### config.mk
export PLATFORM = asap7
export DESIGN_NAME = op_fetch
export DESIGN_NICKNAME = d
export VERILOG_FILES = /design/src/rtl/op_fetch.sv
export SDC_FILE = /design/constraint.sdc
export NUM_CORES = 1
export LEC_CHECK = 0
export ABC_AREA = 1
export BUFFER_PORTS_ARGS = -buffer_cell BUFx4_ASAP7_75t_R
export CAP_MARGIN = 30
export CORE_MARGIN = 1.5
export CORE_UTILIZATION = 55
export CORNER = TC
export DETAILED_ROUTE_END_ITERATION = 7
export GPL_ROUTABILITY_DRIVEN = 0
export HOLD_SLACK_MARGIN = 3.0
export PLACE_DENSITY = 0.86
export SLEW_MARGIN = 20
export SYNTH_ARGS = -nofsm -noshare
export SYNTH_HDL_FRONTEND = slang
export SYNTH_SLANG_ARGS = --single-unit
### constraint.sdc
# times in ps, capacitances in fF
create_clock -name clk -period 400 [get_ports clk]
set_clock_uncertainty 10 [all_clocks]
set_input_delay 20 -clock clk [delete_from_list [all_inputs] [get_ports clk]]
set_output_delay 20 -clock clk [all_outputs]
set_load 2 [all_outputs]
### src/rtl/op_fetch.sv
// op_fetch: read-side sequencer for the single-port opcode RAM.
// Walks a byte PC, issues one RAM read per cycle when credit allows, and buffers the
// returned bytes (with their addresses) in a small FIFO. The decoder drains the FIFO over
// a valid/ready handshake. A jump flushes buffered and in-flight bytes; halt stops new reads.
//
// Ports
//   clk, reset           clock, synchronous active-high reset
//   halt                 suppress new RAM reads
//   jmp_valid, jmp_addr  redirect pulse and target
//   mem_ce, mem_oce      RAM read strobe / output enable (identical)
//   mem_wre              RAM write enable, tied low
//   mem_ad               RAM address (current PC)
//   mem_dout             RAM read data, valid the cycle after mem_ce
//   op_valid, op_data    FIFO head valid / byte
//   op_addr              address the head byte was read from
//   op_ready             decoder accepts the head byte
module op_fetch #(
  parameter int unsigned   AW       = 8,
  parameter int unsigned   DW       = 8,
  parameter int unsigned   DEPTH    = 2,
  parameter logic [AW-1:0] RESET_PC = '0
) (
  input  logic          clk,
  input  logic          reset,
  input  logic          halt,
  input  logic          jmp_valid,
  input  logic [AW-1:0] jmp_addr,
  output logic          mem_ce,
  output logic          mem_oce,
  output logic          mem_wre,
  output logic [AW-1:0] mem_ad,
  input  logic [DW-1:0] mem_dout,
  output logic          op_valid,
  output logic [DW-1:0] op_data,
  output logic [AW-1:0] op_addr,
  input  logic          op_ready
);

  localparam int unsigned PW = (DEPTH > 1) ? $clog2(DEPTH) : 1;
  localparam int unsigned CW = $clog2(DEPTH + 1);

  logic [AW-1:0] pc_q, pc_d;
  logic          inflight_q, inflight_d;
  logic [AW-1:0] req_addr_q, req_addr_d;
  logic [PW-1:0] wr_ptr_q, wr_ptr_d;
  logic [PW-1:0] rd_ptr_q, rd_ptr_d;
  logic [CW-1:0] count_q, count_d;
  logic [DW-1:0] data_mem_q [DEPTH];
  logic [AW-1:0] addr_mem_q [DEPTH];

  logic credit_ok;
  logic issue;
  logic push;
  logic pop;

  // Credit uses the start-of-cycle count: a same-cycle pop frees its slot only next cycle.
  assign credit_ok = (32'(count_q) + 32'(inflight_q)) < DEPTH;
  assign issue     = !reset && !halt && !jmp_valid && credit_ok;
  // A jump kills the byte returning this cycle.
  assign push      = inflight_q && !jmp_valid;
  assign pop       = op_valid && op_ready;

  always_comb begin
    pc_d       = pc_q;
    inflight_d = issue;
    req_addr_d = req_addr_q;
    wr_ptr_d   = wr_ptr_q;
    rd_ptr_d   = rd_ptr_q;
    count_d    = count_q;

    if (jmp_valid) begin
      pc_d = jmp_addr;
    end else if (issue) begin
      pc_d = pc_q + AW'(1);
    end

    if (issue) begin
      req_addr_d = pc_q;
    end

    if (jmp_valid) begin
      wr_ptr_d = '0;
      rd_ptr_d = '0;
      count_d  = '0;
    end else begin
      if (push) begin
        wr_ptr_d = wr_ptr_q + PW'(1);
      end
      if (pop) begin
        rd_ptr_d = rd_ptr_q + PW'(1);
      end
      if (push && !pop) begin
        count_d = count_q + CW'(1);
      end else if (pop && !push) begin
        count_d = count_q - CW'(1);
      end
    end
  end

  always_ff @(posedge clk) begin
    if (reset) begin
      pc_q       <= RESET_PC;
      inflight_q <= 1'b0;
      req_addr_q <= '0;
      wr_ptr_q   <= '0;
      rd_ptr_q   <= '0;
      count_q    <= '0;
      for (int i = 0; i < DEPTH; i++) begin
        data_mem_q[i] <= '0;
        addr_mem_q[i] <= '0;
      end
    end else begin
      pc_q       <= pc_d;
      inflight_q <= inflight_d;
      req_addr_q <= req_addr_d;
      wr_ptr_q   <= wr_ptr_d;
      rd_ptr_q   <= rd_ptr_d;
      count_q    <= count_d;
      if (push) begin
        data_mem_q[wr_ptr_q] <= mem_dout;
        addr_mem_q[wr_ptr_q] <= req_addr_q;
      end
    end
  end

  always_comb begin
    mem_ce   = issue;
    mem_oce  = issue;
    mem_wre  = 1'b0;
    mem_ad   = pc_q;
    op_valid = (count_q != '0);
    op_data  = data_mem_q[rd_ptr_q];
    op_addr  = addr_mem_q[rd_ptr_q];
  end

endmodule

==> results of run 1 <==
final cells by class:
class / count / area [um^2] / share of cell area, %
flip-flops and latches: 54 / 15.75 / 34.05
clock inverters: 2 / 0.1458 / 0.3153
inverters: 63 / 2.799 / 6.053
well taps: 60 / 1.750 / 3.783
repair buffers: 85 / 7.582 / 16.39
tie cells: 1 / 0.04374 / 0.09458
clock buffers: 6 / 0.4811 / 1.040
multi-input cells: 153 / 17.70 / 38.27
through the flow:
stage | power [uW] | instance area, um^2 | utilization (%) | worst slack (ps)
2_1_floorplan | 199.8 | 37.60 | - | 173.5
3_5_place_dp | 210.6 | 42.92 | 64.56 | 142.2
6_report | 279.5 | 46.25 | 69.56 | 71.72
4_1_cts | 279.3 | 45.96 | 69.12 | 69.17
5_1_grt | 287.0 | 46.25 | 69.56 | 56.11
3_3_place_gp | 210.1 | 42.92 | 64.56 | 145.2
per-layer routing:
layer | routed length, um | up-vias
M1 | - | 1061
M2 | 256 | 1293
M3 | 302 | 98
M4 | 45 | 24
M5 | 22 | 0
M6 | 0 | 0
M7 | 0 | -
registers in the layout (all words and copies together), names as in the netlist, named ones only:
| register | flops |
|---|---|
| addr_mem_q | 16 |
| wr_ptr_q | 1 |
| inflight_q | 1 |
| rd_ptr_q | 1 |
| data_mem_q | 16 |
| mem_ad | 8 |
| req_addr_q | 8 |
| count_q | 2 |
worst min path at each step:
stage | cells past startpoint | to | slack (ps) | start
4_1_cts | 5 | mem_ad[7] | 4 | jmp_addr[7]
2_1_floorplan | 2 | mem_ad[2] | 18 | jmp_addr[2]
3_3_place_gp | 3 | mem_ad[2] | 43 | jmp_addr[2]
5_1_grt | 4 | data_mem_q[0][4] | 4 | mem_dout[4]
6_report | 5 | mem_ad[6] | 6 | jmp_addr[6]
3_5_place_dp | 3 | mem_ad[1] | 44 | jmp_addr[1]
layout by cell type, fill, tap and decap left out, drive strengths merged:
| cell | Yosys | routed |
|---|---|---|
| AND3 | 2 | 2 |
| AOI21 | 21 | 21 |
| AO22 | 32 | 32 |
| AO21 | 21 | 21 |
| BUF | 14 | 91 |
| OR2 | 1 | 1 |
| XNOR2 | 1 | 1 |
| TIELO | 1 | 1 |
| AND2 | 7 | 7 |
| AOI22 | 2 | 2 |
| DFFHQN | 54 | 54 |
| NAND2 | 6 | 6 |
| NOR2 | 35 | 35 |
| INV | 63 | 65 |
| OA21 | 6 | 6 |
| OAI21 | 8 | 8 |
| NOR3 | 3 | 3 |
| AOI211 | 2 | 2 |
| XOR2 | 6 | 6 |
worst max-delay path: stages (launching register included):
cell,delay [ps]
DFFHQNx1,78
OAI21x1,19
INVx1,19
NAND2x2,51
INVx4,32
BUFx4,39
power breakdown:
group          switching (uW)  internal [uW]  leakage, uW
Sequential               3.63            163       0.0119
Combinational            20.6           21.9       0.0298
Clock                    50.8           19.6     0.000631
Total                    75.0            205       0.0424
cell families after synthesis:
| family | after synthesis | synth area share, % |
|---|---|---|
| buffers and inverters | 77 | 10.93 |
| xor gates and xnor gates | 7 | 3.024 |
| other | 1 | 0.1163 |
| DFF | 54 | 41.88 |
| AOI/OAI and AO/OA | 92 | 29.16 |
| and+or+nand+nor | 54 | 14.89 |
==> impl_metrics.env, run 1 <==
export IMPL_cts_sinks=54
export IMPL_crit_path_start_kind="flop"
export IMPL_wl_per_cell_um=1.476
export IMPL_synth_most_common_cell="INVx1"
export IMPL_maxCapViolations=0
export IMPL_layout_drive_gt1_share_pct=39.01
export IMPL_yosysTopAreaCell="DFFHQNx1"
export IMPL_async_reset_ff_share_pct=0
export IMPL_required_ps=370
export IMPL_endpoint_kind="output port"
export IMPL_post_cts_repair_setup_buffers=0
export IMPL_grt_overflow_total=0
export IMPL_antenna_cells=0
export IMPL_routed_wl_um=626
export IMPL_dp_hpwl_um=453.7
export IMPL_clock_fmax_ghz=3.046
export IMPL_cts_tree="done"
export IMPL_rsz0062_at_grt="no"
export IMPL_min_period_over_period_pct=82.07
export IMPL_critPathKind="flop to output port"
export IMPL_ir_worst_vdd_uv=2031
export IMPL_fin_cells=424
export IMPL_vias=2476
export IMPL_die_h_um=11.27
export IMPL_root_buffer="BUFx2"
export IMPL_synth_area_leaders="DFFHQNx1, AO22x2, INVx1, NOR2x1, AOI21x1"
export IMPL_crit_start="count_q[0]"
export IMPL_grt_pass1_vias=2474
export IMPL_drt_pass1_iterations=2
export IMPL_drv_slew=0
export IMPL_cp_max_fo=17
export IMPL_tns_ps=0
export IMPL_synth_common_cells="INVx1, DFFHQNx1, NOR2x1"
export IMPL_num_rows=30
export IMPL_ios=49
export IMPL_numPortBuffers=47
export IMPL_area_delta_synth_final_pct=22.99
export IMPL_netlist_instances=285
export IMPL_hold_class="input pin to flop"
export IMPL_grt_usage_pct=6.356
export IMPL_slew_headroom_pct=67.93
export IMPL_worstPathArrival_ps=298
export IMPL_cp_endpoint="mem_oce"
export IMPL_cts_resized_gates=0
export IMPL_holdBufCountCts=33
export IMPL_status="completed"
export IMPL_reg2regPathDepth=8
export IMPL_ys_flop_type="DFFHQNx1"
export IMPL_hold_viol=0
export IMPL_die_area_um2=127.0
export IMPL_r2r_end="mem_ad[2]"
export IMPL_finalCriticalPeriod_ps=328.3
export IMPL_leakage_uw=0.04238
export IMPL_grt_first_pass_wirelength_um=1069
export IMPL_tightest_slew_ps=102.6
export IMPL_syn_area_per_cell_um2=0.1319
export IMPL_clkTransAtPathRegs_ps=47
export IMPL_reg2reg_slack_ps=117
export IMPL_post_place_cells=379
export IMPL_ys_ff_latch=54
export IMPL_yosysTopAreaCellShare_pct=41.88
export IMPL_holdWs_ps=5.658
export IMPL_via_per_inst=5.840
export IMPL_ys_types=26
export IMPL_grt_busiest_layer="M2"
export IMPL_ys_seq_area_share_pct=41.88
export IMPL_core_area_um2=66.48
export IMPL_cts_buffers=5
export IMPL_grt_max_degree=33
export IMPL_drc=0
export IMPL_drt_initial_drc_count=44
export IMPL_r2r_start="count_q[0]"
export IMPL_yosysWarnings=1
export IMPL_m4_usage_pct=2.601
export IMPL_grt_use_m3_pct=12.67
export IMPL_setup_viol=0
export IMPL_die_w_um=11.27
export IMPL_clk_latency_ps=59
export IMPL_syn_area_um2=37.60
export IMPL_ant_nets=0
export IMPL_m2_usage_pct=13.91
export IMPL_cts_htree_levels=2
export IMPL_start_util_pct=56.56
export IMPL_power_density_mw_per_mm2=6044
export IMPL_nets=384
export IMPL_cts_buffer_depth=2
export IMPL_nFillCells=366
export IMPL_synth_nets=306
Note: power is estimated with default switching activity, not from simulation.
==> inputs of run 2 (changes only) <==
clock period = 310 ps   (was 400 ps; I/O delays follow)
==> run 2 against run 1 <==
Clock power is 45% higher; utilization increased by 1.6 points; sequential cell count unchanged; first-iteration DRC count is 11% lower; wire length up 1.6%; setup slack worse by 38 ps; cell area grew 2.4%.
==> impl_metrics.env, run 2 (synthesis gave the netlist of run 1 again) <==
export IMPL_status="completed"
export IMPL_grt_max_degree=33
export IMPL_layout_common_cells="INVx1, BUFx2, DFFHQNx1, BUFx4, NOR2x1"
export IMPL_via_per_inst=5.741
export IMPL_rsz0062_at_grt="no"
export IMPL_die_w_um=11.27
export IMPL_crit_path_start_kind="flop"
export IMPL_pwr_share_clk_pct=27.2
export IMPL_grt_pass1_vias=2551
export IMPL_worstHoldPathCells=5
export IMPL_cts_buffer_depth=2
export IMPL_area_delta_synth_final_pct=25.90
export IMPL_drc=0
export IMPL_nFillCells=328
export IMPL_leakage_uw=0.04363
export IMPL_top_regs="addr_mem_q (16), data_mem_q (16)"
export IMPL_hold_class="input pin to flop"
export IMPL_die_area_um2=127.0
export IMPL_root_buffer="BUFx2"
export IMPL_reg2reg_slack_ps=46
export IMPL_power_uw=374.3
export IMPL_drt_initial_drc_count=39
export IMPL_r2r_start="count_q[0]"
export IMPL_route_m3_wl_um=311
export IMPL_cts_resized_gates=0
export IMPL_cp_max_fo=32
export IMPL_cts_htree_levels=2
export IMPL_start_util_pct=56.56
export IMPL_ant_nets=0
export IMPL_wl_m4_um=43
export IMPL_tightest_slew_ps=98.33
export IMPL_min_period_over_period_pct=89.04
export IMPL_critPathKind="flop to output port"
export IMPL_worstPathArrival_ps=251
export IMPL_numPortBuffers=47
export IMPL_die_h_um=11.27
export IMPL_cts_sinks=54
export IMPL_power_switching_uw=94.51
export IMPL_ir_worst_vdd_uv=2391
export IMPL_clk_latency_ps=58
export IMPL_cts_buffers=5
export IMPL_dp_hpwl_um=446.9
export IMPL_combPwrFrac_pct=15.4
export IMPL_grt_overflow_total=0
export IMPL_drv_slew=0
export IMPL_pwr_share_seq_pct=57.5
export IMPL_tns_ps=0
export IMPL_grt_busiest_layer="M2"
export IMPL_hold_viol=0
export IMPL_power_density_mw_per_mm2=7907
export IMPL_netSwitchingFraction_pct=25.25
export IMPL_hold_end="rd_ptr_q"
export IMPL_multi_input_area_um2=17.70
export IMPL_cts_tree="done"
export IMPL_ios=49
export IMPL_r2r_end="mem_ad[0]"
export IMPL_layout_drive_gt1_share_pct=41.11
export IMPL_drt_pass1_iterations=2
export IMPL_routedLengthm2_um=259
export IMPL_m2_usage_pct=13.79
export IMPL_reg2regPathDepth=7
export IMPL_nets=397
export IMPL_clkTransAtPathRegs_ps=46
export IMPL_internal_power_uw=279.8
export IMPL_core_area_um2=66.48
export IMPL_endpoint_kind="output port"
export IMPL_m4_usage_pct=2.505
export IMPL_slew_headroom_pct=69.27
export IMPL_required_ps=285
export IMPL_grt_first_pass_wirelength_um=1093
export IMPL_setup_viol=0
export IMPL_grt_use_m3_pct=13.57
export IMPL_antenna_cells=0
export IMPL_vias=2509
export IMPL_regArea_um2=15.75
export IMPL_clock_fmax_ghz=3.623
export IMPL_wl_per_cell_um=1.455
export IMPL_num_rows=30
export IMPL_maxCapViolations=0
export IMPL_grt_usage_pct=6.502
export IMPL_finalCriticalPeriod_ps=276.0
export IMPL_fin_util_pct=71.21
export IMPL_routed_wl_um=636
export IMPL_final_common_cell="INVx1"
export IMPL_worstHoldStart="op_ready"
run 2: cell count changes in the layout (fill, tap and decap cells not counted):
cell | before | now
INVx3 | 2 | 0
BUFx2 | 42 | 55
BUFx10 | 0 | 1
BUFx3 | 1 | 2
run 2: stage by stage:
stage / cells / area (um^2) / setup slack [ps] / hold slack [ps]
final: 437 / 47.34 / 33.97 / 4.331
after floorplan: 285 / 37.60 / 83.52 / 13.44
after global routing: 437 / 47.34 / 21.34 / 3.722
after global placement: 379 / 42.92 / 59.60 / 38.77
after detailed placement: 379 / 42.92 / 54.59 / 39.64
after CTS: 429 / 46.76 / 33.13 / 3.181
run 2: worst max-delay path by stage:
stage | slack [ps] | depth (start not counted) | endpoint
floorplan | 84 | 6 | mem_ad[4]
global placement | 60 | 5 | mem_oce
detailed placement | 55 | 5 | mem_oce
CTS | 33 | 4 | op_addr[3]
global route | 21 | 4 | op_data[7]
finish | 34 | 4 | op_addr[6]
run 2: cell type report:
| class | instances | share of cell area [%] |
|---|---|---|
| Tap cell | 60 | 3.696 |
| Sequential cell | 54 | 33.26 |
| Multi-Input combinational cell | 153 | 37.39 |
| Tie cell | 1 | 0.09239 |
| Clock buffer | 8 | 1.601 |
| Inverter | 63 | 5.913 |
| Timing Repair Buffer | 98 | 18.05 |
run 2: routing by layer:
metal	share of wire, %	vias to the layer above
M2	41	1307
M6	0	0
M3	49	92
M5	3.5	0
M1	-	1087
M4	6.8	23
M7	0	-
run 2: power by group through the flow:
stage	Clock, uW	Combinational [uW]	Sequential [uW]
6_report	102	57.5	215
5_1_grt	107	60.8	216
4_1_cts	102	56.1	215
3_5_place_dp	0	46.9	225
3_3_place_gp	0	46.5	225
2_1_floorplan	0	33.6	224
run 2: worst max-delay path, cell delays in order (launching register included):
cell	delay, ps
DFFHQNx1	58
BUFx3	53
NOR2x1	21
AO21x1	25
BUFx4	27
run 2: repair_timing:
item | 4_1_cts | 5_1_grt
endpoints found under the setup margin | 2 | 0
setup buffers | 1 | 0
endpoints found under the hold margin | 32 | 10
hold buffers | 41 | 8
==> inputs of run 3 (changes only) <==
MAX_ROUTING_LAYER = M5   (was not set)
clock period = 294 ps   (was 310 ps; I/O delays follow)
==> run 3 against run 2 <==
Critical path depth is the same; combinational power grew 11%; total power grew 20%; cell area grew 3.7%; clock-buffer cell count shrank 1; cell count grew 3.7%; setup slack lost 18 ps; wire length grew 2.4%; die area is the same; register-to-register slack lost 18 ps; largest power group unchanged.
==> impl_metrics.env, run 3 (synthesis gave the netlist of run 1 again) <==
export IMPL_m2_usage_pct=13.82
export IMPL_vias=2598
export IMPL_grt_busiest_layer="M3"
export IMPL_maxCapViolations=0
export IMPL_tns_ps=0
export IMPL_clk_latency_ps=60
export IMPL_clkTransAtPathRegs_ps=50
export IMPL_numPortBuffers=47
export IMPL_layout_common_cells="BUFx2, INVx1, DFFHQNx1, BUFx4, NOR2x1"
export IMPL_ant_nets=0
export IMPL_grt_first_pass_wirelength_um=1126
export IMPL_cts_sinks=54
export IMPL_nets=413
export IMPL_cts_htree_levels=2
export IMPL_wl_per_cell_um=1.437
export IMPL_grt_pass1_vias=2654
export IMPL_cpMaxStageDelayCell="DFFHQNx1"
export IMPL_leakage_uw=0.04627
export IMPL_required_ps=269
export IMPL_grt_max_degree=33
export IMPL_setup_viol=0
export IMPL_finalCriticalPeriod_ps=278.0
export IMPL_cts_tree="done"
export IMPL_worstPathArrival_ps=253
export IMPL_grt_overflow_total=0
export IMPL_path_cells="BUFx3 > NOR2x1 > AO21x1 > BUFx4"
export IMPL_drt_initial_drc_count=20
export IMPL_clock_fmax_ghz=3.597
export IMPL_dp_hpwl_um=431.3
export IMPL_post_place_cells=380
export IMPL_num_rows=30
export IMPL_drv_slew=0
export IMPL_grt_usage_pct=8.817
export IMPL_holdWs_ps=15.80
export IMPL_crit_path_start_kind="flop"
export IMPL_tightest_slew_ps=99.12
export IMPL_cts_buffers=5
export IMPL_cp_max_fo=32
export IMPL_ir_worst_vdd_uv=3247
export IMPL_place_ws_ps=41.27
export IMPL_min_period_over_period_pct=94.56
export IMPL_slew_headroom_pct=69.02
export IMPL_core_area_um2=66.48
export IMPL_die_w_um=11.27
export IMPL_ios=49
export IMPL_setup_slack_ps=15.99
export IMPL_grt_use_m3_pct=14.38
export IMPL_root_buffer="BUFx2"
export IMPL_top_regs="addr_mem_q (16), data_mem_q (16)"
export IMPL_hold_viol=0
export IMPL_critPathKind="flop to output port"
export IMPL_start_util_pct=56.56
export IMPL_layout_drive_gt1_share_pct=43.51
export IMPL_routed_wl_um=651
export IMPL_m4_usage_pct=2.601
export IMPL_status="completed"
export IMPL_antenna_cells=0
export IMPL_endpoint_kind="output port"
export IMPL_fin_cells=453
export IMPL_drt_pass1_iterations=4
export IMPL_die_h_um=11.27
export IMPL_cts_buffer_depth=2
export IMPL_drc=0
export IMPL_rsz0062_at_grt="no"
export IMPL_power_density_mw_per_mm2=9140
export IMPL_die_area_um2=127.0
export IMPL_area_delta_synth_final_pct=30.52
export IMPL_via_per_inst=5.735
export IMPL_hold_class="input pin to flop"
export IMPL_final_common_cell="BUFx2"
export IMPL_cts_resized_gates=0
export IMPL_cpPeakStageDelay_ps=58
==> run 3: changes by cell type in the layout (fill, tap and decap cells not counted), sizes merged <==
| cell | change |
|---|---|
| INV | +1 |
| BUF | +15 |
==> run 3: area by class of cell <==
class / instances / area, um^2
inverter: 63 / 2.799
clock buffer: 7 / 1.239
tie: 1 / 0.04374
fill: 328 / 17.41
clock inverter: 1 / 0.07290
multi-input combinational: 153 / 17.70
sequential: 54 / 15.75
tap: 60 / 1.750
timing repair buffer: 114 / 9.725
==> run 3: layer usage <==
layer  share of wire, %  wire [um]  up-vias
M7                    0          0        -
M6                    0          0        0
M5                  3.5         23        0
M4                  6.9         45       26
M3                   49        317       99
M2                   41        264     1352
M1                    -          -     1121
==> run 3: power breakdown <==
| group | switching (uW) | internal, uW | total [uW] | leakage [uW] |
|---|---|---|---|---|
| registers | 4.43 | 222 | 226 | 0.0119 |
| logic | 30.0 | 34.0 | 64.1 | 0.0325 |
| clock network | 71.9 | 86.2 | 158 | 0.00185 |
==> run 3: final timing paths <==
check	depth (start not counted)	start	end	slack, ps
setup reg to reg	7	count_q[0]	mem_ad[0]	28
setup / recovery	4	flop	op_data[7]	16
hold / removal	5	reset	req_addr_q[7]	16
hold reg to reg	1	mem_ad[7]	req_addr_q[7]	41
==> run 3: what timing repair did <==
item | CTS | global route
setup endpoints to repair | 2 | 0
hold buffers | 64 | 0
setup buffers | 1 | 0
hold endpoints to repair | 34 | 0
==> run 3: per-stage QoR <==
step / power, uW / area, um^2 / util [%]
floorplan: 271.8 / 37.60 / -
global placement: 286.3 / 43.01 / 64.69
detailed placement: 286.9 / 43.01 / 64.69
CTS: 449.1 / 49.08 / 73.82
global route: 458.9 / 49.08 / 73.82
finish: 448.6 / 49.08 / 73.82
==> run 3: critical path: cells and delay by family (launching register included) <==
family / cells / cell delay [ps]
AO/OA/AOI/OAI: 1 / 25
AND/OR/NAND/NOR: 1 / 22
flip-flops: 1 / 58
buffers and inverters: 2 / 82
